Note: the PDK is modified. The flow below ran on IHP SG13G2 with a modified .lib file, in which the cells' delays, pin capacitances and power were randomly rescaled. The results are therefore not those of the original IHP SG13G2. The other PDK files (.lef, .gds, wire RC) are unchanged.

===== src/rtl/spi_cursor_if.sv =====
// Cursor-link bundle: raw SPI pins and vblank in, committed cursor
// position and frame status pulses out.
interface spi_cursor_if;
    logic        sclk;
    logic        sdi;
    logic        vblank;
    logic [15:0] xcursor;
    logic [15:0] ycursor;
    logic        frame_ok;
    logic        frame_err;
    logic        frame_drop;
    logic        busy;

    modport master (
        output sclk, sdi, vblank,
        input  xcursor, ycursor,
        input  frame_ok, frame_err, frame_drop, busy
    );

    modport slave (
        input  sclk, sdi, vblank,
        output xcursor, ycursor,
        output frame_ok, frame_err, frame_drop, busy
    );
endinterface


===== src/rtl/spi_cursor_ctrl.sv =====
// Receives 32-bit cursor words over a chip-select-less SPI link and
// commits clamped x/y to the VGA domain during vertical blanking.
module spi_cursor_ctrl #(
    parameter int H_MAX   = 640,
    parameter int V_MAX   = 480,
    parameter int TIMEOUT = 1024
) (
    input  logic         clk,
    input  logic         reset,
    spi_cursor_if.slave  bus
);
    localparam int TW = $clog2(TIMEOUT);
    localparam logic [TW-1:0] TOLIM = TW'(TIMEOUT - 1);
    localparam logic [15:0]   XLIM  = 16'(H_MAX);
    localparam logic [15:0]   YLIM  = 16'(V_MAX);

    localparam logic [0:0] S_IDLE  = 1'b0;
    localparam logic [0:0] S_SHIFT = 1'b1;

    logic s1, s2, s3;
    logic d1, d2;
    logic se;

    always_ff @(posedge clk or posedge reset) begin
        if (reset) begin
            s1 <= 1'b0;
            s2 <= 1'b0;
            s3 <= 1'b0;
            d1 <= 1'b0;
            d2 <= 1'b0;
        end else begin
            s1 <= bus.sclk;
            s2 <= s1;
            s3 <= s2;
            d1 <= bus.sdi;
            d2 <= d1;
        end
    end

    // Sample on the synchronized falling edge of sclk.
    assign se = s3 & ~s2;

    logic [0:0]    rstate;
    logic [5:0]    bitcnt;
    logic [TW-1:0] tocnt;
    logic [30:0]   shreg;
    logic [31:0]   word;
    logic          done;
    logic          err_q;

    assign word = {shreg, d2};
    assign done = (rstate == S_SHIFT) && se && (bitcnt == 6'd31);

    always_ff @(posedge clk or posedge reset) begin
        if (reset) begin
            rstate <= S_IDLE;
            bitcnt <= '0;
            tocnt  <= '0;
            shreg  <= '0;
            err_q  <= 1'b0;
        end else begin
            err_q <= 1'b0;
            case (rstate)
                S_IDLE: begin
                    bitcnt <= '0;
                    tocnt  <= '0;
                    if (se) begin
                        shreg  <= word[30:0];
                        bitcnt <= 6'd1;
                        rstate <= S_SHIFT;
                    end
                end
                S_SHIFT: begin
                    if (se) begin
                        shreg  <= word[30:0];
                        bitcnt <= bitcnt + 6'd1;
                        tocnt  <= '0;
                        if (bitcnt == 6'd31)
                            rstate <= S_IDLE;
                    end else if (tocnt == TOLIM) begin
                        // Lost framing: drop the partial word and resync.
                        err_q  <= 1'b1;
                        bitcnt <= '0;
                        tocnt  <= '0;
                        rstate <= S_IDLE;
                    end else begin
                        tocnt <= tocnt + TW'(1);
                    end
                end
                default: rstate <= S_IDLE;
            endcase
        end
    end

    logic [31:0] pend;
    logic        pend_v;
    logic        commit;
    logic [15:0] px, py;
    logic [15:0] xq, yq;
    logic        ok_q, drop_q;

    assign px     = pend[31:16];
    assign py     = pend[15:0];
    assign commit = pend_v && bus.vblank;

    // pend_v doubles as the commit state: 0 = EMPTY, 1 = PENDING.
    always_ff @(posedge clk or posedge reset) begin
        if (reset) begin
            pend   <= '0;
            pend_v <= 1'b0;
            xq     <= '0;
            yq     <= '0;
            ok_q   <= 1'b0;
            drop_q <= 1'b0;
        end else begin
            ok_q   <= 1'b0;
            drop_q <= 1'b0;
            if (commit) begin
                xq   <= (px >= XLIM) ? XLIM - 16'd1 : px;
                yq   <= (py >= YLIM) ? YLIM - 16'd1 : py;
                ok_q <= 1'b1;
            end
            if (done) begin
                pend   <= word;
                pend_v <= 1'b1;
                drop_q <= pend_v && !commit;
            end else if (commit) begin
                pend_v <= 1'b0;
            end
        end
    end

    assign bus.xcursor    = xq;
    assign bus.ycursor    = yq;
    assign bus.frame_ok   = ok_q;
    assign bus.frame_err  = err_q;
    assign bus.frame_drop = drop_q;
    assign bus.busy       = (rstate == S_SHIFT);
endmodule

===== src/flat_wrapper.sv =====
// flat-port wrapper written by rule: the top's interface ports become plain ports
module spi_cursor_ctrl_flat 
#(
    parameter int H_MAX   = 640,
    parameter int V_MAX   = 480,
    parameter int TIMEOUT = 1024
)
  (clk, reset, bus_sclk, bus_sdi, bus_vblank, bus_xcursor, bus_ycursor, bus_frame_ok, bus_frame_err, bus_frame_drop, bus_busy);
  spi_cursor_if bus_i ();
  input  logic clk;
  input  logic reset;
  input wire logic [$bits(bus_i.sclk)-1:0] bus_sclk;
  input wire logic [$bits(bus_i.sdi)-1:0] bus_sdi;
  input wire logic [$bits(bus_i.vblank)-1:0] bus_vblank;
  output wire logic [$bits(bus_i.xcursor)-1:0] bus_xcursor;
  output wire logic [$bits(bus_i.ycursor)-1:0] bus_ycursor;
  output wire logic [$bits(bus_i.frame_ok)-1:0] bus_frame_ok;
  output wire logic [$bits(bus_i.frame_err)-1:0] bus_frame_err;
  output wire logic [$bits(bus_i.frame_drop)-1:0] bus_frame_drop;
  output wire logic [$bits(bus_i.busy)-1:0] bus_busy;
  assign bus_i.sclk = bus_sclk;
  assign bus_i.sdi = bus_sdi;
  assign bus_i.vblank = bus_vblank;
  assign bus_xcursor = bus_i.xcursor;
  assign bus_ycursor = bus_i.ycursor;
  assign bus_frame_ok = bus_i.frame_ok;
  assign bus_frame_err = bus_i.frame_err;
  assign bus_frame_drop = bus_i.frame_drop;
  assign bus_busy = bus_i.busy;
  spi_cursor_ctrl #(.H_MAX(H_MAX), .V_MAX(V_MAX), .TIMEOUT(TIMEOUT)) u_core (.clk(clk), .reset(reset), .bus(bus_i));
endmodule

===== config.mk =====
export PLATFORM = ihp-sg13g2
export DESIGN_NAME = spi_cursor_ctrl_flat
export DESIGN_NICKNAME = d
export VERILOG_FILES = /design/src/rtl/spi_cursor_if.sv /design/src/rtl/spi_cursor_ctrl.sv /design/src/flat_wrapper.sv
export SDC_FILE = /design/constraint.sdc
export NUM_CORES = 1
export LEC_CHECK = 0
export BUFFER_PORTS_ARGS = -buffer_cell sg13g2_buf_2
export CAP_MARGIN = 40
export CORE_MARGIN = 17
export CORE_UTILIZATION = 55
export DETAILED_ROUTE_END_ITERATION = 8
export GPL_TIMING_DRIVEN = 0
export LIB_FILES = /design/modified/sg13g2_stdcell_typ_1p20V_25C.lib
export PLACE_DENSITY = 0.82
export SLEW_MARGIN = 20
export SYNTH_ARGS = -nofsm -noshare
export SYNTH_HDL_FRONTEND = slang
export SYNTH_SLANG_ARGS = --single-unit
export TNS_END_PERCENT = 30

===== constraint.sdc =====
create_clock -name clk -period 3.18 [get_ports clk]
set_clock_uncertainty 0.05 [all_clocks]
set_input_delay 0.318 -clock clk [delete_from_list [all_inputs] [get_ports clk]]
set_output_delay 0.318 -clock clk [all_outputs]
set_load 0.01 [all_outputs]

===== ihp-sg13g2_excerpts/config.mk =====
# Excerpt of ihp-sg13g2/config.mk
# The design's config.mk overrides what is set with ?=.
export DONT_USE_CELLS += \
sg13g2_lgcp_1 \
sg13g2_sighold \
sg13g2_slgcp_1 \
sg13g2_dfrbp_2
export MIN_ROUTING_LAYER    ?= Metal2
export MAX_ROUTING_LAYER    ?= Metal5

===== ihp-sg13g2_excerpts/tech.lef =====
# Excerpt of ihp-sg13g2/lef/sg13g2_tech.lef
LAYER Metal1
  TYPE ROUTING ;
  DIRECTION HORIZONTAL ;
  PITCH 0.42 ;
  WIDTH 0.16 ;
END Metal1
LAYER Metal2
  TYPE ROUTING ;
  DIRECTION VERTICAL ;
  PITCH 0.48 ;
  WIDTH 0.20 ;
END Metal2
LAYER Metal3
  TYPE ROUTING ;
  DIRECTION HORIZONTAL ;
  PITCH 0.42 ;
  WIDTH 0.20 ;
END Metal3
LAYER Metal4
  TYPE ROUTING ;
  DIRECTION VERTICAL ;
  PITCH 0.48 ;
  WIDTH 0.20 ;
END Metal4
LAYER Metal5
  TYPE ROUTING ;
  DIRECTION HORIZONTAL ;
  PITCH 0.42 ;
  WIDTH 0.20 ;
END Metal5
# Excerpt of ihp-sg13g2/lef/sg13g2_stdcell.lef
SITE CoreSite
  CLASS CORE ;
  SIZE 0.48 BY 3.78 ;
END CoreSite

===== ihp-sg13g2_excerpts/setRC.tcl =====
# Excerpt of ihp-sg13g2/setRC.tcl
# Resistance in kohm and capacitance in pF, per um of wire. Final timing uses extracted values instead.
set_layer_rc -layer Metal2 -resistance 2.53519E-03 -capacitance 1.69121E-04
set_layer_rc -layer Metal3 -resistance 1.54329E-03 -capacitance 1.82832E-04
set_layer_rc -layer Metal4 -resistance 6.31424E-04 -capacitance 1.66454E-04
set_layer_rc -layer Metal5 -resistance 6.84051E-04 -capacitance 8.57431E-05
set_wire_rc -signal -resistance 2.07259E-03 -capacitance 1.73072E-04
set_wire_rc -clock -resistance 2.48603E-03 -capacitance 1.44812E-04

===== ihp-sg13g2_excerpts/modified/cells.lib =====
/* Modified .lib (not the original IHP SG13G2 values) */
/* Excerpt of the modified library that the flow read. Cells: for some kinds of gate, the type with
   the most instances after synthesis of run 1. Some cells of the worst setup path after synthesis
   of run 1 are included. Some of that path's arcs have their delay table, with only the index
   points near the path's slews and loads. Further tables are examples, with their first few index
   points only. Other cells, attributes and tables are omitted. */
/* /design/modified/sg13g2_stdcell_typ_1p20V_25C.lib (modified) */
library (sg13g2_stdcell_typ_1p20V_25C) {
  delay_model : table_lookup;
  capacitive_load_unit (1,pf);
  leakage_power_unit : "1pW";
  time_unit : "1ns";
  voltage_unit : "1V";
  input_threshold_pct_fall : 50;
  input_threshold_pct_rise : 50;
  nom_voltage : 1.2;
  output_threshold_pct_fall : 50;
  output_threshold_pct_rise : 50;
  slew_lower_threshold_pct_fall : 20;
  slew_lower_threshold_pct_rise : 20;
  slew_upper_threshold_pct_fall : 80;
  slew_upper_threshold_pct_rise : 80;
  power_lut_template (POWER_7x7ds1) {
    variable_1 : input_transition_time;
    variable_2 : total_output_net_capacitance;
  }
  lu_table_template (TIMING_DELAY_7x7ds1) {
    variable_1 : input_net_transition;
    variable_2 : total_output_net_capacitance;
  }
  power_lut_template (passive_POWER_7x1ds1) {
    variable_1 : input_transition_time;
  }
  cell (sg13g2_a22oi_1) {
    area : 10.8486;
    cell_leakage_power : 331.887;
    pin (Y) {
      direction : "output";
      function : "!((A1*A2)+(B1*B2))";
      max_capacitance : 0.3;
      timing () {
        related_pin : "A1";
        timing_sense : negative_unate;
        timing_type : combinational;
        cell_rise (TIMING_DELAY_7x7ds1) {
          index_1 ("0.0186, 0.0966, 0.174");
          index_2 ("0.001, 0.0234, 0.039");
          values ( \
            "0.0519123, 0.178128, 0.264711", \
            "0.0787469, 0.210102, 0.297043", \
            "0.0947045, 0.236716, 0.324435" \
          );
        }
      }
    }
    pin (A1) {
      direction : "input";
      capacitance : 0.00319672;
      rise_capacitance : 0.00317299;
      fall_capacitance : 0.00322045;
    }
    pin (A2) {
      direction : "input";
      capacitance : 0.00318856;
      rise_capacitance : 0.00324147;
      fall_capacitance : 0.00313566;
    }
    pin (B1) {
      direction : "input";
      capacitance : 0.00312901;
      rise_capacitance : 0.0032703;
      fall_capacitance : 0.00298772;
    }
    pin (B2) {
      direction : "input";
      capacitance : 0.00310585;
      rise_capacitance : 0.00317115;
      fall_capacitance : 0.00304056;
    }
  }
  cell (sg13g2_and2_1) {
    area : 9.072;
    cell_leakage_power : 276.596;
    pin (X) {
      direction : "output";
      function : "(A*B)";
      max_capacitance : 0.3;
      timing () {
        related_pin : "A";
        timing_sense : positive_unate;
        timing_type : combinational;
        cell_rise (TIMING_DELAY_7x7ds1) {
          index_1 ("0.0186, 0.0966");
          index_2 ("0.001, 0.0234, 0.039");
          values ( \
            "0.0994462, 0.202623, 0.268178", \
            "0.147731, 0.252368, 0.317808" \
          );
        }
      }
    }
    pin (A) {
      direction : "input";
      capacitance : 0.00277139;
      rise_capacitance : 0.00277336;
      fall_capacitance : 0.00276941;
    }
    pin (B) {
      direction : "input";
      capacitance : 0.00276437;
      rise_capacitance : 0.00282256;
      fall_capacitance : 0.00270619;
    }
  }
  cell (sg13g2_buf_1) {
    area : 7.2576;
    cell_leakage_power : 258.142;
    pin (X) {
      direction : "output";
      function : "A";
      max_capacitance : 0.3;
    }
    pin (A) {
      direction : "input";
      capacitance : 0.0027387;
      rise_capacitance : 0.0027742;
      fall_capacitance : 0.0027032;
    }
  }
  cell (sg13g2_buf_2) {
    area : 9.072;
    pin (X) {
      direction : "output";
      function : "A";
      max_capacitance : 0.6;
      timing () {
        related_pin : "A";
        timing_sense : positive_unate;
        timing_type : combinational;
        cell_rise (TIMING_DELAY_7x7ds1) {
          index_1 ("0.0966, 0.174, 0.3294");
          index_2 ("0.001, 0.0468, 0.078");
          values ( \
            "0.0972487, 0.171312, 0.216778", \
            "0.122442, 0.198046, 0.243582", \
            "0.158904, 0.238906, 0.2837" \
          );
        }
      }
    }
    pin (A) {
      direction : "input";
      capacitance : 0.0031693;
      rise_capacitance : 0.00322223;
      fall_capacitance : 0.00311638;
    }
  }
  cell (sg13g2_dfrbpq_1) {
    area : 48.9888;
    cell_leakage_power : 1112.92;
    pin (Q) {
      direction : "output";
      function : "IQ";
      max_capacitance : 0.3;
      timing () {
        related_pin : "CLK";
        timing_sense : non_unate;
        timing_type : rising_edge;
        cell_rise (TIMING_DELAY_7x7ds1) {
          index_1 ("0.0186, 0.0966");
          index_2 ("0.001, 0.0234");
          values ( \
            "0.226652, 0.321256", \
            "0.28113, 0.376568" \
          );
        }
      }
    }
    pin (CLK) {
      direction : "input";
      capacitance : 0.0026035;
      rise_capacitance : 0.00279119;
      fall_capacitance : 0.00238453;
      internal_power () {
        rise_power (passive_POWER_7x1ds1) {
          index_1 ("0.0186, 0.0966, 0.174");
          values ( \
            "0.0101631, 0.00980766, 0.00983195" \
          );
        }
      }
    }
    pin (D) {
      direction : "input";
      capacitance : 0.00133444;
      rise_capacitance : 0.00132496;
      fall_capacitance : 0.00134394;
    }
    pin (RESET_B) {
      direction : "input";
      capacitance : 0.00478146;
      rise_capacitance : 0.00479079;
      fall_capacitance : 0.00477368;
    }
    ff (IQ,IQN) {
      clear : "RESET_B'";
      clocked_on : "CLK";
      next_state : "D";
    }
  }
  cell (sg13g2_inv_1) {
    area : 5.4432;
    cell_leakage_power : 165.068;
    pin (Y) {
      direction : "output";
      function : "!(A)";
      max_capacitance : 0.3;
      timing () {
        related_pin : "A";
        timing_sense : negative_unate;
        timing_type : combinational;
        cell_rise (TIMING_DELAY_7x7ds1) {
          index_1 ("0.0186, 0.0966");
          index_2 ("0.001, 0.0234");
          values ( \
            "0.0234438, 0.0967825", \
            "0.0454101, 0.145212" \
          );
        }
      }
      internal_power () {
        related_pin : "A";
        rise_power (POWER_7x7ds1) {
          index_1 ("0.0186, 0.0966");
          index_2 ("0.001, 0.0234, 0.039");
          values ( \
            "0.00180686, 0.00232351, 0.00231641", \
            "0.00180632, 0.00203591, 0.00212714" \
          );
        }
      }
    }
    pin (A) {
      direction : "input";
      capacitance : 0.00266673;
      rise_capacitance : 0.00271486;
      fall_capacitance : 0.00261861;
    }
  }
  cell (sg13g2_mux2_1) {
    area : 18.144;
    cell_leakage_power : 376.899;
    pin (X) {
      direction : "output";
      function : "(!S*A0)+(S*A1)";
      max_capacitance : 0.3;
      timing () {
        related_pin : "A0";
        timing_sense : positive_unate;
        timing_type : combinational;
        cell_rise (TIMING_DELAY_7x7ds1) {
          index_1 ("0.0186, 0.0966, 0.174");
          index_2 ("0.001, 0.0234, 0.039");
          values ( \
            "0.0839835, 0.159055, 0.206242", \
            "0.121735, 0.19716, 0.24445", \
            "0.147425, 0.2238, 0.271242" \
          );
        }
      }
      internal_power () {
        related_pin : "S";
        rise_power (POWER_7x7ds1) {
          index_1 ("0.0186, 0.0966, 0.174");
          index_2 ("0.001, 0.0234, 0.039");
          values ( \
            "0.0137059, 0.0142806, 0.0143222", \
            "0.013568, 0.0141136, 0.0142017", \
            "0.0135209, 0.0139595, 0.0140526" \
          );
        }
      }
    }
    pin (A0) {
      direction : "input";
      capacitance : 0.00344788;
      rise_capacitance : 0.00350053;
      fall_capacitance : 0.00339522;
    }
    pin (A1) {
      direction : "input";
      capacitance : 0.00357692;
      rise_capacitance : 0.00362936;
      fall_capacitance : 0.00352448;
    }
    pin (S) {
      direction : "input";
      capacitance : 0.00626238;
      rise_capacitance : 0.00631977;
      fall_capacitance : 0.006205;
    }
  }
  cell (sg13g2_nand2_1) {
    area : 7.2576;
    cell_leakage_power : 157.616;
    pin (Y) {
      direction : "output";
      function : "!(A*B)";
      max_capacitance : 0.3;
    }
    pin (A) {
      direction : "input";
      capacitance : 0.00271277;
      rise_capacitance : 0.00275198;
      fall_capacitance : 0.00267357;
    }
    pin (B) {
      direction : "input";
      capacitance : 0.00279943;
      rise_capacitance : 0.00291027;
      fall_capacitance : 0.00268859;
    }
  }
  cell (sg13g2_nand4_1) {
    area : 10.8864;
    pin (Y) {
      direction : "output";
      function : "!(A*B*C*D)";
      max_capacitance : 0.3;
      timing () {
        related_pin : "A";
        timing_sense : negative_unate;
        timing_type : combinational;
        cell_fall (TIMING_DELAY_7x7ds1) {
          index_1 ("0.0966, 0.174");
          index_2 ("0.001, 0.0234");
          values ( \
            "0.0816181, 0.264111", \
            "0.0996689, 0.29669" \
          );
        }
      }
    }
    pin (A) {
      direction : "input";
      capacitance : 0.00269877;
      rise_capacitance : 0.00272832;
      fall_capacitance : 0.00266921;
    }
    pin (B) {
      direction : "input";
      capacitance : 0.00282972;
      rise_capacitance : 0.00292056;
      fall_capacitance : 0.00273887;
    }
    pin (C) {
      direction : "input";
      capacitance : 0.00284733;
      rise_capacitance : 0.00295011;
      fall_capacitance : 0.00274454;
    }
    pin (D) {
      direction : "input";
      capacitance : 0.00281938;
      rise_capacitance : 0.00293399;
      fall_capacitance : 0.00270477;
    }
  }
  cell (sg13g2_nor2_1) {
    area : 7.2576;
    cell_leakage_power : 119.41;
    pin (Y) {
      direction : "output";
      function : "!(A+B)";
      max_capacitance : 0.3;
    }
    pin (A) {
      direction : "input";
      capacitance : 0.00334475;
      rise_capacitance : 0.0033134;
      fall_capacitance : 0.0033761;
    }
    pin (B) {
      direction : "input";
      capacitance : 0.00321097;
      rise_capacitance : 0.00329205;
      fall_capacitance : 0.00312987;
    }
  }
  cell (sg13g2_nor4_2) {
    area : 21.7728;
    pin (Y) {
      direction : "output";
      function : "!(A+B+C+D)";
      max_capacitance : 0.6;
      timing () {
        related_pin : "C";
        timing_sense : negative_unate;
        timing_type : combinational;
        cell_rise (TIMING_DELAY_7x7ds1) {
          index_1 ("0.0966, 0.174, 0.3294");
          index_2 ("0.001, 0.0468, 0.078");
          values ( \
            "0.150866, 0.514344, 0.756694", \
            "0.171715, 0.546161, 0.788824", \
            "0.201618, 0.610632, 0.855573" \
          );
        }
      }
    }
    pin (A) {
      direction : "input";
      capacitance : 0.00633477;
      rise_capacitance : 0.00626159;
      fall_capacitance : 0.00640794;
    }
    pin (B) {
      direction : "input";
      capacitance : 0.00628888;
      rise_capacitance : 0.00626979;
      fall_capacitance : 0.00630795;
    }
    pin (C) {
      direction : "input";
      capacitance : 0.00623927;
      rise_capacitance : 0.00627017;
      fall_capacitance : 0.00620837;
    }
    pin (D) {
      direction : "input";
      capacitance : 0.00608737;
      rise_capacitance : 0.00629055;
      fall_capacitance : 0.00588419;
    }
  }
  cell (sg13g2_o21ai_1) {
    area : 9.072;
    cell_leakage_power : 282.407;
    pin (Y) {
      direction : "output";
      function : "!((A1+A2)*B1)";
      max_capacitance : 0.3;
      timing () {
        related_pin : "A2";
        timing_sense : negative_unate;
        timing_type : combinational;
        cell_fall (TIMING_DELAY_7x7ds1) {
          index_1 ("0.0186, 0.0966, 0.174, 0.3294");
          index_2 ("0.001, 0.0234, 0.039");
          values ( \
            "0.0483666, 0.164418, 0.243368", \
            "0.0769557, 0.207551, 0.287521", \
            "0.0925837, 0.243112, 0.326872", \
            "0.111071, 0.300377, 0.394222" \
          );
        }
      }
    }
    pin (A1) {
      direction : "input";
      capacitance : 0.00401214;
      rise_capacitance : 0.00412237;
      fall_capacitance : 0.00390191;
    }
    pin (A2) {
      direction : "input";
      capacitance : 0.00397531;
      rise_capacitance : 0.00419777;
      fall_capacitance : 0.00375286;
    }
    pin (B1) {
      direction : "input";
      capacitance : 0.00381946;
      rise_capacitance : 0.00392655;
      fall_capacitance : 0.00371237;
    }
  }
  cell (sg13g2_or2_1) {
    area : 9.072;
    cell_leakage_power : 210.258;
    pin (X) {
      direction : "output";
      function : "(A+B)";
      max_capacitance : 0.3;
      timing () {
        related_pin : "A";
        timing_sense : positive_unate;
        timing_type : combinational;
        cell_rise (TIMING_DELAY_7x7ds1) {
          index_1 ("0.0186, 0.0966, 0.174");
          index_2 ("0.001, 0.0234");
          values ( \
            "0.0518574, 0.112554", \
            "0.086048, 0.147226", \
            "0.108097, 0.170075" \
          );
        }
      }
    }
    pin (A) {
      direction : "input";
      capacitance : 0.00278969;
      rise_capacitance : 0.00277901;
      fall_capacitance : 0.00280035;
    }
    pin (B) {
      direction : "input";
      capacitance : 0.00259575;
      rise_capacitance : 0.00265432;
      fall_capacitance : 0.00253716;
    }
  }
  cell (sg13g2_tielo) {
    area : 7.2576;
    cell_leakage_power : 137.678;
    pin (L_LO) {
      direction : "output";
      function : "0";
    }
  }
  cell (sg13g2_xor2_1) {
    area : 14.5152;
    cell_leakage_power : 491.613;
    pin (X) {
      direction : "output";
      function : "(A^B)";
      max_capacitance : 0.3;
      timing () {
        related_pin : "A";
        timing_sense : non_unate;
        timing_type : combinational;
        cell_rise (TIMING_DELAY_7x7ds1) {
          index_1 ("0.0186, 0.0966");
          index_2 ("0.001, 0.0234, 0.039");
          values ( \
            "0.0839785, 0.272654, 0.401877", \
            "0.124896, 0.319987, 0.449631" \
          );
        }
      }
    }
    pin (A) {
      direction : "input";
      capacitance : 0.0064347;
      rise_capacitance : 0.00651129;
      fall_capacitance : 0.00635811;
    }
    pin (B) {
      direction : "input";
      capacitance : 0.00575188;
      rise_capacitance : 0.00584278;
      fall_capacitance : 0.00566098;
    }
  }
}

(results with the modified .lib)
Word-level counts from Yosys, hierarchy flattened
Cells that the tools add are included.
- word-level logic and storage cells: 54
- register bits after elaboration: 121
- latch bits: 0
- memory bits (read-only): 0
- memories kept: 0
- memory bits (writable): 0
- output and inout bits: 36
- multipliers: 0
- mux-type cells: 22
- reductions and logical operators: 6
- div/mod/pow operators: 0
- bitwise operators: 3
- order comparisons: 2
- $add $sub $neg: 2
- equality and inequality tests: 3
- shift operators: 0
- operator list (kind ; count):
    $mux 16 ; 2
    $mux 31 ; 1
    $mux 10 ; 2
    $pmux 10 s2 ; 1
    $ge 16x10->1 const B ; 1
    $ge 16x9->1 const B ; 1
    $mux 1 ; 12
    $mux 6 ; 2
    $pmux 6 s2 ; 1
    $add 10x1->10 const B ; 1
    $eq 10x10->1 const B ; 1
    $add 6x1->6 const B ; 1
    $eq 6x5->1 const B ; 1
    $logic_and 1x1->1 ; 4
    $ne 3x2->1 const B ; 1
    $not 1->1 ; 2
    $pmux 1 s2 ; 1
    $reduce_bool 2->1 ; 1
    $and 1x1->1 ; 1
    $logic_not 1->1 ; 1

Longest topological paths before layout
Gate-level depths: netlist of run 1.
- depth in word-level cells: 5
- depth in mapped cells: 6
- mapped depth without buffers: 5

Worst setup path before layout of run 1
OpenSTA, ideal clock, no wires.
- path type: register -> register
- start: reg u_core.bitcnt[0]
- end: reg u_core.pend[6]
- library setup time: 0.181 ns
- arrival time: 1.286 ns
- path slack: 1.663 ns
- path buffers: 2
- stages on the path, launching flop included: 6
- clock period less this slack: 1.517 ns
- cell sequence: dfrbpq_1 > nand4_1 > nor4_2 > buf_2 > buf_2 > o21ai_1
- cells in the longest elaborated chain, start to end: 2
- ends and longest elaborated chain (item ; line ; text):
    start: declaration ; spi_cursor_ctrl.sv:44 ; logic [5:0] bitcnt;
    start signal: assignment ; spi_cursor_ctrl.sv:76 ; bitcnt <= bitcnt + 6'd1;
    $eq 6x5->1 ; spi_cursor_ctrl.sv:52 ; assign done = (rstate == S_SHIFT) && se && (bitcnt == 6'd31);
    $logic_and 1x1->1 ; spi_cursor_ctrl.sv:52 ;
    end signal: assignment ; spi_cursor_ctrl.sv:124 ; pend <= word;
    end: declaration ; spi_cursor_ctrl.sv:95 ; logic [31:0] pend;
Every way passes these cells.
A chain may end at the register's enable or synchronous reset.

Worst setup path after layout of run 1
Ends and elaborated chain as after synthesis.

Use of the excerpt's cells after synthesis of run 1
- cells by type (cell type ; count ; area (µm²)):
    dfrbpq_1 ; 108 ; 5290.8
    mux2_1 ; 48 ; 870.9
    inv_1 ; 37 ; 201.4
    buf_1 ; 23 ; 166.9
    nand2_1 ; 23 ; 166.9
    o21ai_1 ; 18 ; 163.3
    nor2_1 ; 17 ; 123.4
    a22oi_1 ; 15 ; 162.7
    xor2_1 ; 6 ; 87.1
    nand4_1 ; 5 ; 54.4
    and2_1 ; 4 ; 36.3
    buf_2 ; 3 ; 27.2
    or2_1 ; 2 ; 18.1
    nor4_2 ; 1 ; 21.8
    tielo ; 1 ; 7.3
    other types (12) ; 41 ; 442.7
    all cells ; 352 ; 7841.3

Cell delays on the worst setup path before layout of run 1
OpenSTA, ideal clock, no wires.
- path type: register -> register
- clock arrival at the launching flip-flop: 0.0000 ns
- arc by arc (cell type ; timing arc ; transitions ; input transition (ns) ; fanout ; load (pF) ; arc delay (ns)):
    dfrbpq_1 ; CLK -> Q ; rise -> rise ; 0.0000 ; 7 ; 0.0192 ; 0.2903
    nand4_1 ; A -> Y ; rise -> fall ; 0.1260 ; 5 ; 0.0185 ; 0.2354
    nor4_2 ; C -> Y ; fall -> rise ; 0.2349 ; 4 ; 0.0120 ; 0.2766
    buf_2 ; A -> X ; rise -> rise ; 0.2375 ; 10 ; 0.0565 ; 0.2288
    buf_2 ; A -> X ; rise -> rise ; 0.1307 ; 10 ; 0.0420 ; 0.1752
    o21ai_1 ; A2 -> Y ; rise -> fall ; 0.0999 ; 1 ; 0.0013 ; 0.0796
- arrival time: 1.2860 ns
- data required time: 2.9493 ns
- path slack: 1.6634 ns

(results with the modified .lib)
==> qor_table.md, run 1 <==
| Stage | Metric | Value |
|:---|:---|:---|
| floorplan | Placeable Area | 13900 um2 |
| floorplan | Die extent in y | 153 um |
| floorplan | Die Wd | 153 um |
| critical path | Arrival time of data at the critical path endpoint | 2.28 ns |
| grt | Total grt overflow | 0 |
| timing | Unrepaired setup endpoints after global routing | no |
| floorplan | Floorplan die area | 23500 um2 |
| synthesis | Gate count after technology mapping | 352 |
| timing | Worst rel slew slack | 0.797 |
| power and ir drop | Clk pwr share | 0.240 |
| critical path | Maximum fanout along the worst path | 8 |
| grt | Antenna violations before repair | 0 |
| synthesis | Dominant combinational cell family by area after synthesis | multiplexers |
| clock tree | Clock slew at reported path FFs | 0.04 ns |
| layout | Relative area change from synthesis to final layout | 12.8% |
| timing | Final number of max-transition violations | 0 |
| power and ir drop | Switching portion of total power | 0.161 |
| place | DP HPWL | 8420 um |
| drt | First DRT Iteration DRCs | 140 |
| power and ir drop | Int Pwr | 2.28 mW |
| timing | Fin worst setup slack | 1.06 ns |
| drt | Drt drc | 0 |
| clock tree | Level count of the clock H-tree | 4 |
| clock tree | Number of setup buffers added after CTS | 0 |
| clock tree | CTS tree | built |
| power and ir drop | Net switching power | 0.437 mW |
| timing | Time the worst path needs with I/O delays and setup | 2.12 ns |
| floorplan | Number of well taps | 0 |
| place | Area post-placement | 8390 um2 |
| clock tree | Clock net sink count | 108 |
| clock tree | Post-CTS Hold Fix Bufs | 2 |
| synthesis | Post-synthesis simple-gate area fraction | 0.0852 |
| synthesis | Complex-gate fraction of the synthesized area | 0.0592 |
| drt | Wire length on Metal3 | 4780 um |
| drt | Length of routed Metal4 wiring | 143 um |
| synthesis | Number of synthesized register bits | 108 |
| layout | Top library cells by usage in the layout, fill and taps aside | 108 x dfrbpq_1, 57 x buf_1, 48 x mux2_1 |
| grt | Global-route wire length before repair | 18300 um |
| critical path | Class of the most critical setup path | flip-flop to flip-flop |
| floorplan | Number of rows created at floorplan | 31 |
| timing | Maximum achievable frequency | 471 MHz |
| drt | DRT Pass-1 Iters | 4 |
| timing | Final-report setup violation count | 0 |
| power and ir drop | Worst vdd rail ir drop | 2510 uV |
| status | Violations in the final reports | fanout limit |
| floorplan | Effective utilization at floorplan | 0.562 |
| synthesis | Count of different cell masters after synthesis | 27 |
| place | Number of buffers inserted by port buffering | 27 |
| power and ir drop | Proportion of power drawn by combinational gates | 0.064 |
| synthesis | Number of warnings printed during yosys synthesis | 1 |
| timing | Final cycle utilization of the critical path | 0.668 |
| status | Outcome | finished, violations left |
| critical path | Critical path startpoint category | flip-flop |
| layout | Most common cell after layout, fill and taps aside | dfrbpq_1 |
| timing | Number of hold violations in the final report | 0 |
| clock tree | Number of buffers on the longest clock path | 2 |
| synthesis | Multiplexer share of the synthesized area | 0.111 |
| drt | Post-detailed-routing wire length | 11200 um |
| synthesis | Fraction of synthesized cell area in xor and xnor cells | 0.0185 |
| job | Max-capacitance violation count | 0 |
| grt | Global-route usage over all layers | 0.0683 |
| grt | Via count of the first global-routing pass | 2859 |
| clock tree | CTS resizes | 0 |
| synthesis | Sequential cell area fraction in the yosys report | 0.675 |
| power and ir drop | Sequential share of power | 0.696 |
| drt | Average wire per standard cell | 25.3 um |
| drt | Number of vias after detailed routing | 2697 |
| layout | Filler cell count | 636 |
| drt | Metal2 wire length | 6320 um |
| layout | Ratio of cells with drive above 1 in the final layout | 0.108 |
| layout | Final nets | 447 |
| place | Post-placement worst setup slack | 1.06 ns |
| floorplan | Number of top-level design ports | 41 |
| timing | Max-fanout violation count | 1 |
| layout | Final Core Density | 0.634 |
| synthesis | Synthesized area | 7840 um2 |
| timing | Final-layout setup total negative slack | 0 ns |
| clock tree | Root Buffer | buf_4 |
| place | Weighted congestion reported at the end of routability-driven placement | 0.498 |
| clock tree | Number of buffers created by CTS | 17 |
| timing | Worst Tran Pin Value | 0.510 ns |
| layout | Antenna Diode Count | 0 |
| critical path | WP data required | 3.33 ns |
| critical path | Crit. End Element | flip-flop |
| power and ir drop | Leakage component of the power | 870 nW |
| layout | Post-route cell area | 8850 um2 |
| power and ir drop | Power density over the cells | 307 nW/um2 |
| grt | Largest net degree at the start of global routing | 17 |
| drt | Antenna violation net count after detailed routing | 0 |
| synthesis | Synthesized area per cell | 22.3 um2 |
| hold path | Classification of the worst-slack hold path | primary input to flip-flop |
| drt | Via density per instance | 6.07 |
| clock tree | Clock latency on the worst-skew pair | 0.38 ns |
-- synth_stat cells --
| master | n | share of area |
|---|---|---|
| nor4_2 | 1 | 0.0028 |
| tielo | 1 | 0.00093 |
| and4_1 | 1 | 0.0019 |
| mux2_1 | 48 | 0.11 |
| nor2b_1 | 2 | 0.0023 |
| and2_1 | 4 | 0.0046 |
| buf_2 | 3 | 0.0035 |
| xor2_1 | 6 | 0.011 |
| o21ai_1 | 18 | 0.021 |
| dfrbpq_1 | 108 | 0.67 |
| nand2b_1 | 5 | 0.0058 |
| or3_1 | 1 | 0.0016 |
| a21o_1 | 8 | 0.013 |
| xnor2_1 | 4 | 0.0074 |
| nor3_1 | 7 | 0.0081 |
| nand3b_1 | 1 | 0.0016 |
| buf_1 | 23 | 0.021 |
| or2_1 | 2 | 0.0023 |
| nor4_1 | 2 | 0.0028 |
| nor2_1 | 17 | 0.016 |
| nand4_1 | 5 | 0.0069 |
| a21oi_1 | 4 | 0.0046 |
| a22oi_1 | 15 | 0.021 |
| nand3_1 | 5 | 0.0058 |
| and3_1 | 1 | 0.0016 |
| nand2_1 | 23 | 0.021 |
| inv_1 | 37 | 0.026 |
-- worst max-delay path, stage by stage (launching register included) --
cell and delay (ns):
dfrbpq_1 0.35, nand4_1 0.30, nor4_2 0.30, buf_2 0.19, buf_1 0.26, buf_2 0.18
buf_1 0.20, o21ai_1 0.11
-- sequential cells by signal, summed over array words and instances, names as in the netlist, 6 cells and up --
signal,flops
u_core.bus.xcursor,10
u_core.bus.ycursor,9
u_core.shreg,31
u_core.bitcnt,6
u_core.pend,32
u_core.tocnt,10
-- per-layer routing --
| metal | vias up | GRT usage | share of wire |
|---|---|---|---|
| Metal5 | - | 0 | 0 |
| Metal2 | 1237 | 0.181 | 0.56 |
| Metal4 | 0 | 0 | 0.013 |
| Metal1 | 1428 | - | - |
| Metal3 | 32 | 0.102 | 0.43 |
-- logic make-up (layout without fill, tap and decap cells) --
group | after synthesis | after routing
compound gates | 45 | 45
simple gates | 77 | 77
other cells | 1 | 13
mux | 48 | 48
buf+inv | 63 | 143
xor+xnor | 10 | 10
flops | 108 | 108
-- metrics by stage --
step / total power [mW] / hold WS (ns) / std cells
3_5_place_dp: 2.08 / 0.220 / 421
6_report: 2.71 / 0.107 / 444
5_1_grt: 2.80 / 0.0922 / 444
3_3_place_gp: 2.08 / 0.223 / 391
4_1_cts: 2.73 / 0.0956 / 444
2_1_floorplan: 2.02 / 0.219 / 364
-- power groups by stage --
stage | Combinational, mW | Clock [mW] | Sequential [mW]
final | 0.174 | 0.652 | 1.89
after global routing | 0.191 | 0.716 | 1.90
after CTS | 0.176 | 0.667 | 1.89
after detailed placement | 0.172 | 0 | 1.91
after global placement | 0.161 | 0 | 1.91
after floorplan | 0.123 | 0 | 1.90
-- final cells by class --
| cell class | instances | area, um2 | area share |
|---|---|---|---|
| flip-flops and latches | 108 | 5290 | 0.598 |
| multi-input cells | 180 | 2150 | 0.243 |
| repair buffers | 59 | 495 | 0.0560 |
| clock buffers | 21 | 421 | 0.0476 |
| inverters | 37 | 201 | 0.0228 |
| plain buffers | 26 | 194 | 0.0219 |
| tie cells | 13 | 94.3 | 0.0107 |
-- final timing paths --
kind / start / end / cells after the start / slack [ns]
max: u_core.bitcnt[0] / u_core.pend[6] / 7 / 1.06
min in group asynchronous: reset / u_core.shreg[24] / 4 / 0.45
min reg2reg: u_core.s1 / u_core.s2 / 0 / 0.24
max in group asynchronous: reset / u_core.pend[0] / 6 / 1.98
min: bus_vblank / u_core.bus.frame_drop / 3 / 0.11
max reg2reg: u_core.bitcnt[0] / u_core.pend[6] / 7 / 1.06
(Power assumes the default switching activity.)
==> inputs of run 2 (changes only) <==
CORE_UTILIZATION = 51   (was 55)
PLACE_DENSITY = 0.8   (was 0.82)
clock period = 1.81 ns   (was 3.18 ns; I/O delays follow)
(results with the modified .lib)
==> run 2 against run 1 <==
Clock power grew 76%; register-to-register slack lost 0.91 ns; die area grew 6.1%; largest power group unchanged; non-clock buffer count grew 2; cell area grew 0.45%; core utilization shrank 3.9 points; the flow still finishes with violations (fanout limit); combinational power grew 76%.
==> qor_table.md, run 2 (synthesis gave the netlist of run 1 again) <==
| Stage | Metric | Value |
|:---|:---|:---|
| critical path | Arrival time of data at the critical path endpoint | 1.82 ns |
| timing | Time the worst path needs with I/O delays and setup | 1.66 ns |
| drt | Via density per instance | 5.90 |
| grt | Via count of the first global-routing pass | 2819 |
| clock tree | Number of buffers created by CTS | 17 |
| layout | Most common cell after layout, fill and taps aside | dfrbpq_1 |
| timing | Final-report setup violation count | 0 |
| place | Number of buffers inserted by port buffering | 27 |
| critical path | Crit. End Element | flip-flop |
| clock tree | Clock slew at reported path FFs | 0.04 ns |
| critical path | Critical Path Slowest Stage Cell | and3_1 |
| grt | Global-route usage over all layers | 0.0637 |
| layout | Ratio of cells with drive above 1 in the final layout | 0.121 |
| clock tree | Level count of the clock H-tree | 4 |
| timing | Worst rel slew slack | 0.804 |
| layout | Register with the most flip-flops | u_core.pend |
| hold path | Classification of the worst-slack hold path | flip-flop to flip-flop |
| timing | Unrepaired setup endpoints after global routing | no |
| drt | Number of vias after detailed routing | 2632 |
| layout | Largest regs | u_core.pend: 32 flops, u_core.shreg: 31 flops |
| floorplan | Number of well taps | 0 |
| floorplan | Die extent in y | 158 um |
| floorplan | Floorplan die area | 25000 um2 |
| critical path | Maximum fanout along the worst path | 6 |
| layout | Largest register FFs | 32 |
| critical path | Delay of the slowest cell on the worst path | 0.38 ns |
| floorplan | Number of rows created at floorplan | 32 |
| drt | Drt drc | 0 |
| critical path | Sum of buffers and inverters on the critical path | 0 |
| floorplan | Effective utilization at floorplan | 0.526 |
| critical path | Cell Chain, Critical Path | nor4_1, and3_1, and2_1, a21o_1 |
| clock tree | Root Buffer | buf_4 |
| grt | Antenna violations before repair | 0 |
| drt | Average wire per standard cell | 24.5 um |
| place | Post-placement worst setup slack | -0.0895 ns |
| clock tree | Clock net sink count | 108 |
| layout | Antenna Diode Count | 0 |
| timing | Final-layout setup total negative slack | 0 ns |
| drt | Wire length on Metal3 | 4770 um |
| timing | Maximum achievable frequency | 601 MHz |
| hold path | Endpoint, Worst Hold | u_core.s2 |
| layout | Relative area change from synthesis to final layout | 13.3% |
| layout | Post-Layout Cell Count | 446 |
| drt | Uppermost routed layer | Metal4 |
| layout | Final nets | 449 |
| critical path | Critical path startpoint category | flip-flop |
| drt | First DRT Iteration DRCs | 108 |
| critical path | WP data required | 1.97 ns |
| timing | Fin worst setup slack | 0.147 ns |
| timing | Worst Tran Pin Value | 0.492 ns |
| timing | Final cycle utilization of the critical path | 0.919 |
| place | # placed instances | 421 |
| grt | Global-route wire length before repair | 18100 um |
| grt | Total grt overflow | 0 |
| power and ir drop | Leakage component of the power | 1010 nW |
| critical path | Largest delay share family, worst path | simple AND/OR/NAND/NOR gates |
| timing | Number of hold violations in the final report | 0 |
| critical path | Source of the worst register-to-register timing path | u_core.pend[9] |
| layout | Top library cells by usage in the layout, fill and taps aside | 108 x dfrbpq_1, 54 x buf_1, 48 x mux2_1 |
| timing | Final number of max-transition violations | 0 |
| hold path | Worst hold path cell count | 0 |
| clock tree | Number of buffers on the longest clock path | 2 |
| critical path | Worst Reg-to-Reg Cells | 4 |
| clock tree | CTS tree | built |
| power and ir drop | Final Total Pwr | 4.77 mW |
| place | Weighted congestion reported at the end of routability-driven placement | 0.505 |
| floorplan | Die Wd | 158 um |
| power and ir drop | Worst vdd rail ir drop | 5860 uV |
| drt | DRT Pass-1 Iters | 4 |
| status | Outcome | finished, violations left |
| critical path | R2r setup slk | 0.15 ns |
| drt | Metal2 wire length | 6080 um |
| clock tree | Clock latency on the worst-skew pair | 0.38 ns |
| power and ir drop | Power density over the cells | 537 nW/um2 |
| place | DP HPWL | 8290 um |
| timing | Max-fanout violation count | 1 |
| layout | Final Core Density | 0.595 |
| drt | Antenna violation net count after detailed routing | 0 |
| grt | Largest net degree at the start of global routing | 17 |
| status | Violations in the final reports | fanout limit |
| drt | Length of routed Metal4 wiring | 95 um |
| critical path | Class of the most critical setup path | flip-flop to flip-flop |
| hold path | Launch instance of the worst min-delay path | u_core.s1 |
| drt | Post-detailed-routing wire length | 10900 um |
| floorplan | Number of top-level design ports | 41 |
| job | Max-capacitance violation count | 0 |
| floorplan | Placeable Area | 14900 um2 |
| critical path | RR Endpoint | u_core.bus.ycursor[5] |
## run 2: repair_timing
item / CTS / global route
gates cloned: 0 / 0
pin swaps: 1 / 1
setup buffers: 1 / 0
endpoints found under the setup margin: 25 / 31
hold buffers: 3 / 0
hold endpoints to repair: 4 / 0
resized for setup: 0 / 5
## run 2: area by class of cell
cell class	instances	area, um2
repair buffers	61	526
tie cells	13	94.3
inverters	37	203
plain buffers	26	194
multi-input cells	180	2160
flip-flops and latches	108	5290
clock buffers	21	421
fillers	706	6040
## run 2: metrics by stage
stage / area (um2) / hold WS (ns)
after detailed placement: 8390 / 0.223
final: 8890 / 0.236
after global placement: 8180 / 0.219
after global routing: 8890 / 0.226
after floorplan: 7930 / 0.178
after CTS: 8870 / 0.233
## run 2: metal layers
| metal | global-route usage | vias up |
|---|---|---|
| Metal5 | 0 | - |
| Metal4 | 0 | 0 |
| Metal3 | 0.0979 | 19 |
| Metal2 | 0.164 | 1172 |
| Metal1 | - | 1441 |
## run 2: report_power, final
| group | internal (mW) | total (mW) | switching [mW] |
|---|---|---|---|
| clock network | 0.606 | 1.15 | 0.541 |
| registers | 3.21 | 3.32 | 0.108 |
| logic | 0.186 | 0.306 | 0.120 |
| total | 4.00 | 4.77 | 0.770 |
## run 2: how the worst max path moves through the flow
stage                           from                    end  slack [ns]  cells past startpoint
global route        u_core.bitcnt[0]         u_core.pend[0]       0.005                      6
CTS                 u_core.bitcnt[0]        u_core.pend[15]       0.006                      5
global placement               reset  u_core.bus.ycursor[7]       -0.25                      2
detailed placement  u_core.bitcnt[0]        u_core.pend[15]       -0.09                      5
finish                u_core.pend[9]  u_core.bus.ycursor[5]        0.15                      4
floorplan                      reset       u_core.bitcnt[0]        0.18                      1
==> inputs of run 3 (changes only) <==
CORE_UTILIZATION = 55   (was 51)
PLACE_DENSITY = 0.82   (was 0.8)
clock period = 1.95 ns   (was 1.81 ns; I/O delays follow)
(results with the modified .lib)
==> run 3 against run 2 <==
The flow still finishes with violations (fanout limit); register-to-register slack about the same; non-clock buffer count unchanged; fmax decreased by 8.0%; first-iteration DRC count decreased by 10%; power decreased by 7.0%; sequential cell count unchanged; cell area about the same; hold slack got worse by 0.050 ns; final cell count unchanged; sequential power decreased by 7.2%; setup slack got worse by 0.0048 ns; global-route usage increased by 0.42 points; largest cell class unchanged.
==> qor_table.md, run 3 (synthesis gave the netlist of run 1 again) <==
| Stage | Metric | Value |
|:---|:---|:---|
| drt | DRT Pass-1 Iters | 4 |
| place | Post-placement worst setup slack | -0.241 ns |
| timing | Final number of max-transition violations | 0 |
| place | # placed instances | 419 |
| layout | Filler cell count | 635 |
| layout | Antenna Diode Count | 0 |
| clock tree | Clock net sink count | 108 |
| power and ir drop | Leakage component of the power | 869 nW |
| grt | Global-route wire length before repair | 18100 um |
| critical path | Class of the most critical setup path | flip-flop to flip-flop |
| grt | Global-route usage over all layers | 0.0679 |
| drt | Via density per instance | 6.02 |
| hold path | Classification of the worst-slack hold path | primary input to asynchronous set/reset pin |
| drt | Post-detailed-routing wire length | 11300 um |
| drt | Antenna violation net count after detailed routing | 0 |
| layout | Relative area change from synthesis to final layout | 13.2% |
| layout | Ratio of cells with drive above 1 in the final layout | 0.119 |
| place | DP HPWL | 8290 um |
| grt | Total grt overflow | 0 |
| timing | Fin worst setup slack | 0.142 ns |
| grt | Via count of the first global-routing pass | 2850 |
| power and ir drop | Power density over the cells | 500 nW/um2 |
| drt | Drt drc | 0 |
| clock tree | Clock slew at reported path FFs | 0.04 ns |
| grt | Antenna violations before repair | 0 |
| job | Max-capacitance violation count | 0 |
| layout | Register with the most flip-flops | u_core.pend |
| timing | Final cycle utilization of the critical path | 0.927 |
| timing | Final-report setup violation count | 0 |
| floorplan | Die Wd | 153 um |
| clock tree | Level count of the clock H-tree | 4 |
| layout | Most common cell after layout, fill and taps aside | dfrbpq_1 |
| floorplan | Placeable Area | 13900 um2 |
| floorplan | Number of well taps | 0 |
| drt | Average wire per standard cell | 25.4 um |
| clock tree | Number of buffers on the longest clock path | 2 |
| layout | Largest regs | u_core.pend: 32 flops, u_core.shreg: 31 flops |
| place | Area post-placement | 8380 um2 |
| layout | Final nets | 449 |
| clock tree | Clock latency on the worst-skew pair | 0.38 ns |
| critical path | Crit. End Element | flip-flop |
| layout | Post-route cell area | 8880 um2 |
| timing | Max-fanout violation count | 1 |
| layout | Top library cells by usage in the layout, fill and taps aside | 107 x dfrbpq_1, 55 x buf_1, 48 x mux2_1 |
| timing | Time the worst path needs with I/O delays and setup | 1.81 ns |
| status | Outcome | finished, violations left |
| layout | Largest register FFs | 32 |
| clock tree | Root Buffer | buf_4 |
| critical path | Critical path startpoint category | flip-flop |
| critical path | Worst Reg-to-Reg Cells | 8 |
| status | Violations in the final reports | fanout limit |
| drt | First DRT Iteration DRCs | 97 |
| power and ir drop | Final Total Pwr | 4.43 mW |
| critical path | WP data required | 2.10 ns |
| timing | Worst rel slew slack | 0.796 |
| grt | Largest net degree at the start of global routing | 17 |
| clock tree | Number of buffers created by CTS | 17 |
| place | Number of buffers inserted by port buffering | 27 |
| drt | Number of vias after detailed routing | 2686 |
| floorplan | Number of top-level design ports | 41 |
| clock tree | CTS tree | built |
| power and ir drop | Worst vdd rail ir drop | 5550 uV |
| timing | Number of hold violations in the final report | 0 |
| critical path | Maximum fanout along the worst path | 8 |
| layout | Post-Layout Cell Count | 446 |
| floorplan | Effective utilization at floorplan | 0.562 |
| floorplan | Number of rows created at floorplan | 31 |
| timing | Unrepaired setup endpoints after global routing | no |
| floorplan | Die extent in y | 153 um |
| place | Weighted congestion reported at the end of routability-driven placement | 0.506 |
| critical path | Arrival time of data at the critical path endpoint | 1.95 ns |
| timing | Maximum achievable frequency | 553 MHz |
| timing | Worst Tran Pin Value | 0.512 ns |
| floorplan | Floorplan die area | 23500 um2 |
## run 3: changes by cell type in the layout (fill, tap and decap cells not counted)
cell      before  now
nor3_2         1    0
buf_2         34   33
dfrbpq_1     108  107
buf_1         54   55
dfrbpq_2       0    1
nor3_1         6    7
## run 3: metrics by stage
| step | utilization | hold WS, ns | setup TNS, ns |
|---|---|---|---|
| floorplan | - | 0.192 | 0 |
| global placement | 0.586 | 0.223 | -9.01 |
| detailed placement | 0.601 | 0.220 | -1.75 |
| CTS | 0.636 | 0.184 | 0 |
| global route | 0.636 | 0.185 | 0 |
| finish | 0.636 | 0.186 | 0 |
## run 3: timing repair
action,CTS,global route
endpoints found under the hold margin,4,0
setup buffers,3,0
pin swaps,2,0
resized for setup,1,3
setup endpoints to repair,18,14
hold buffers,3,0
## run 3: routing by layer
metal   routed length [um]  vias to the layer above  GRT usage
Metal4                 182                        0          0
Metal2                6430                     1216      0.187
Metal5                   0                        -          0
Metal1                   -                     1430          -
Metal3                4700                       40     0.0955
## run 3: power breakdown
part / internal, mW / switching, mW
clock: 0.563 / 0.506
combinational: 0.172 / 0.113
sequential: 2.98 / 0.103
## run 3: path summary, 6_finish.rpt
path                            startpoint               endpoint  slack, ns
hold reg to reg                  u_core.s1              u_core.s2       0.24
min in group clk                 u_core.s1              u_core.s2       0.24
hold / removal                       reset        u_core.bus.busy       0.19
setup reg to reg           u_core.bus.busy         u_core.pend[6]       0.14
setup / recovery           u_core.bus.busy         u_core.pend[6]       0.14
max in group asynchronous            reset  u_core.bus.xcursor[0]       0.91
## run 3: worst max-delay path, stage by stage (launching register included)
cell,delay [ns]
dfrbpq_1,0.35
nand3b_1,0.11
buf_1,0.17
nor4_2,0.19
buf_2,0.17
buf_2,0.18
buf_2,0.15
buf_2,0.15
o21ai_1,0.11
## run 3: layout make-up
class | instances | area (um2) | area share
sequential | 108 | 5290 | 0.596
buffer | 26 | 194 | 0.0219
clock buffer | 21 | 421 | 0.0474
inverter | 37 | 203 | 0.0229
timing repair buffer | 61 | 524 | 0.0591
tie | 13 | 94.3 | 0.0106
multi-input combinational | 180 | 2150 | 0.242
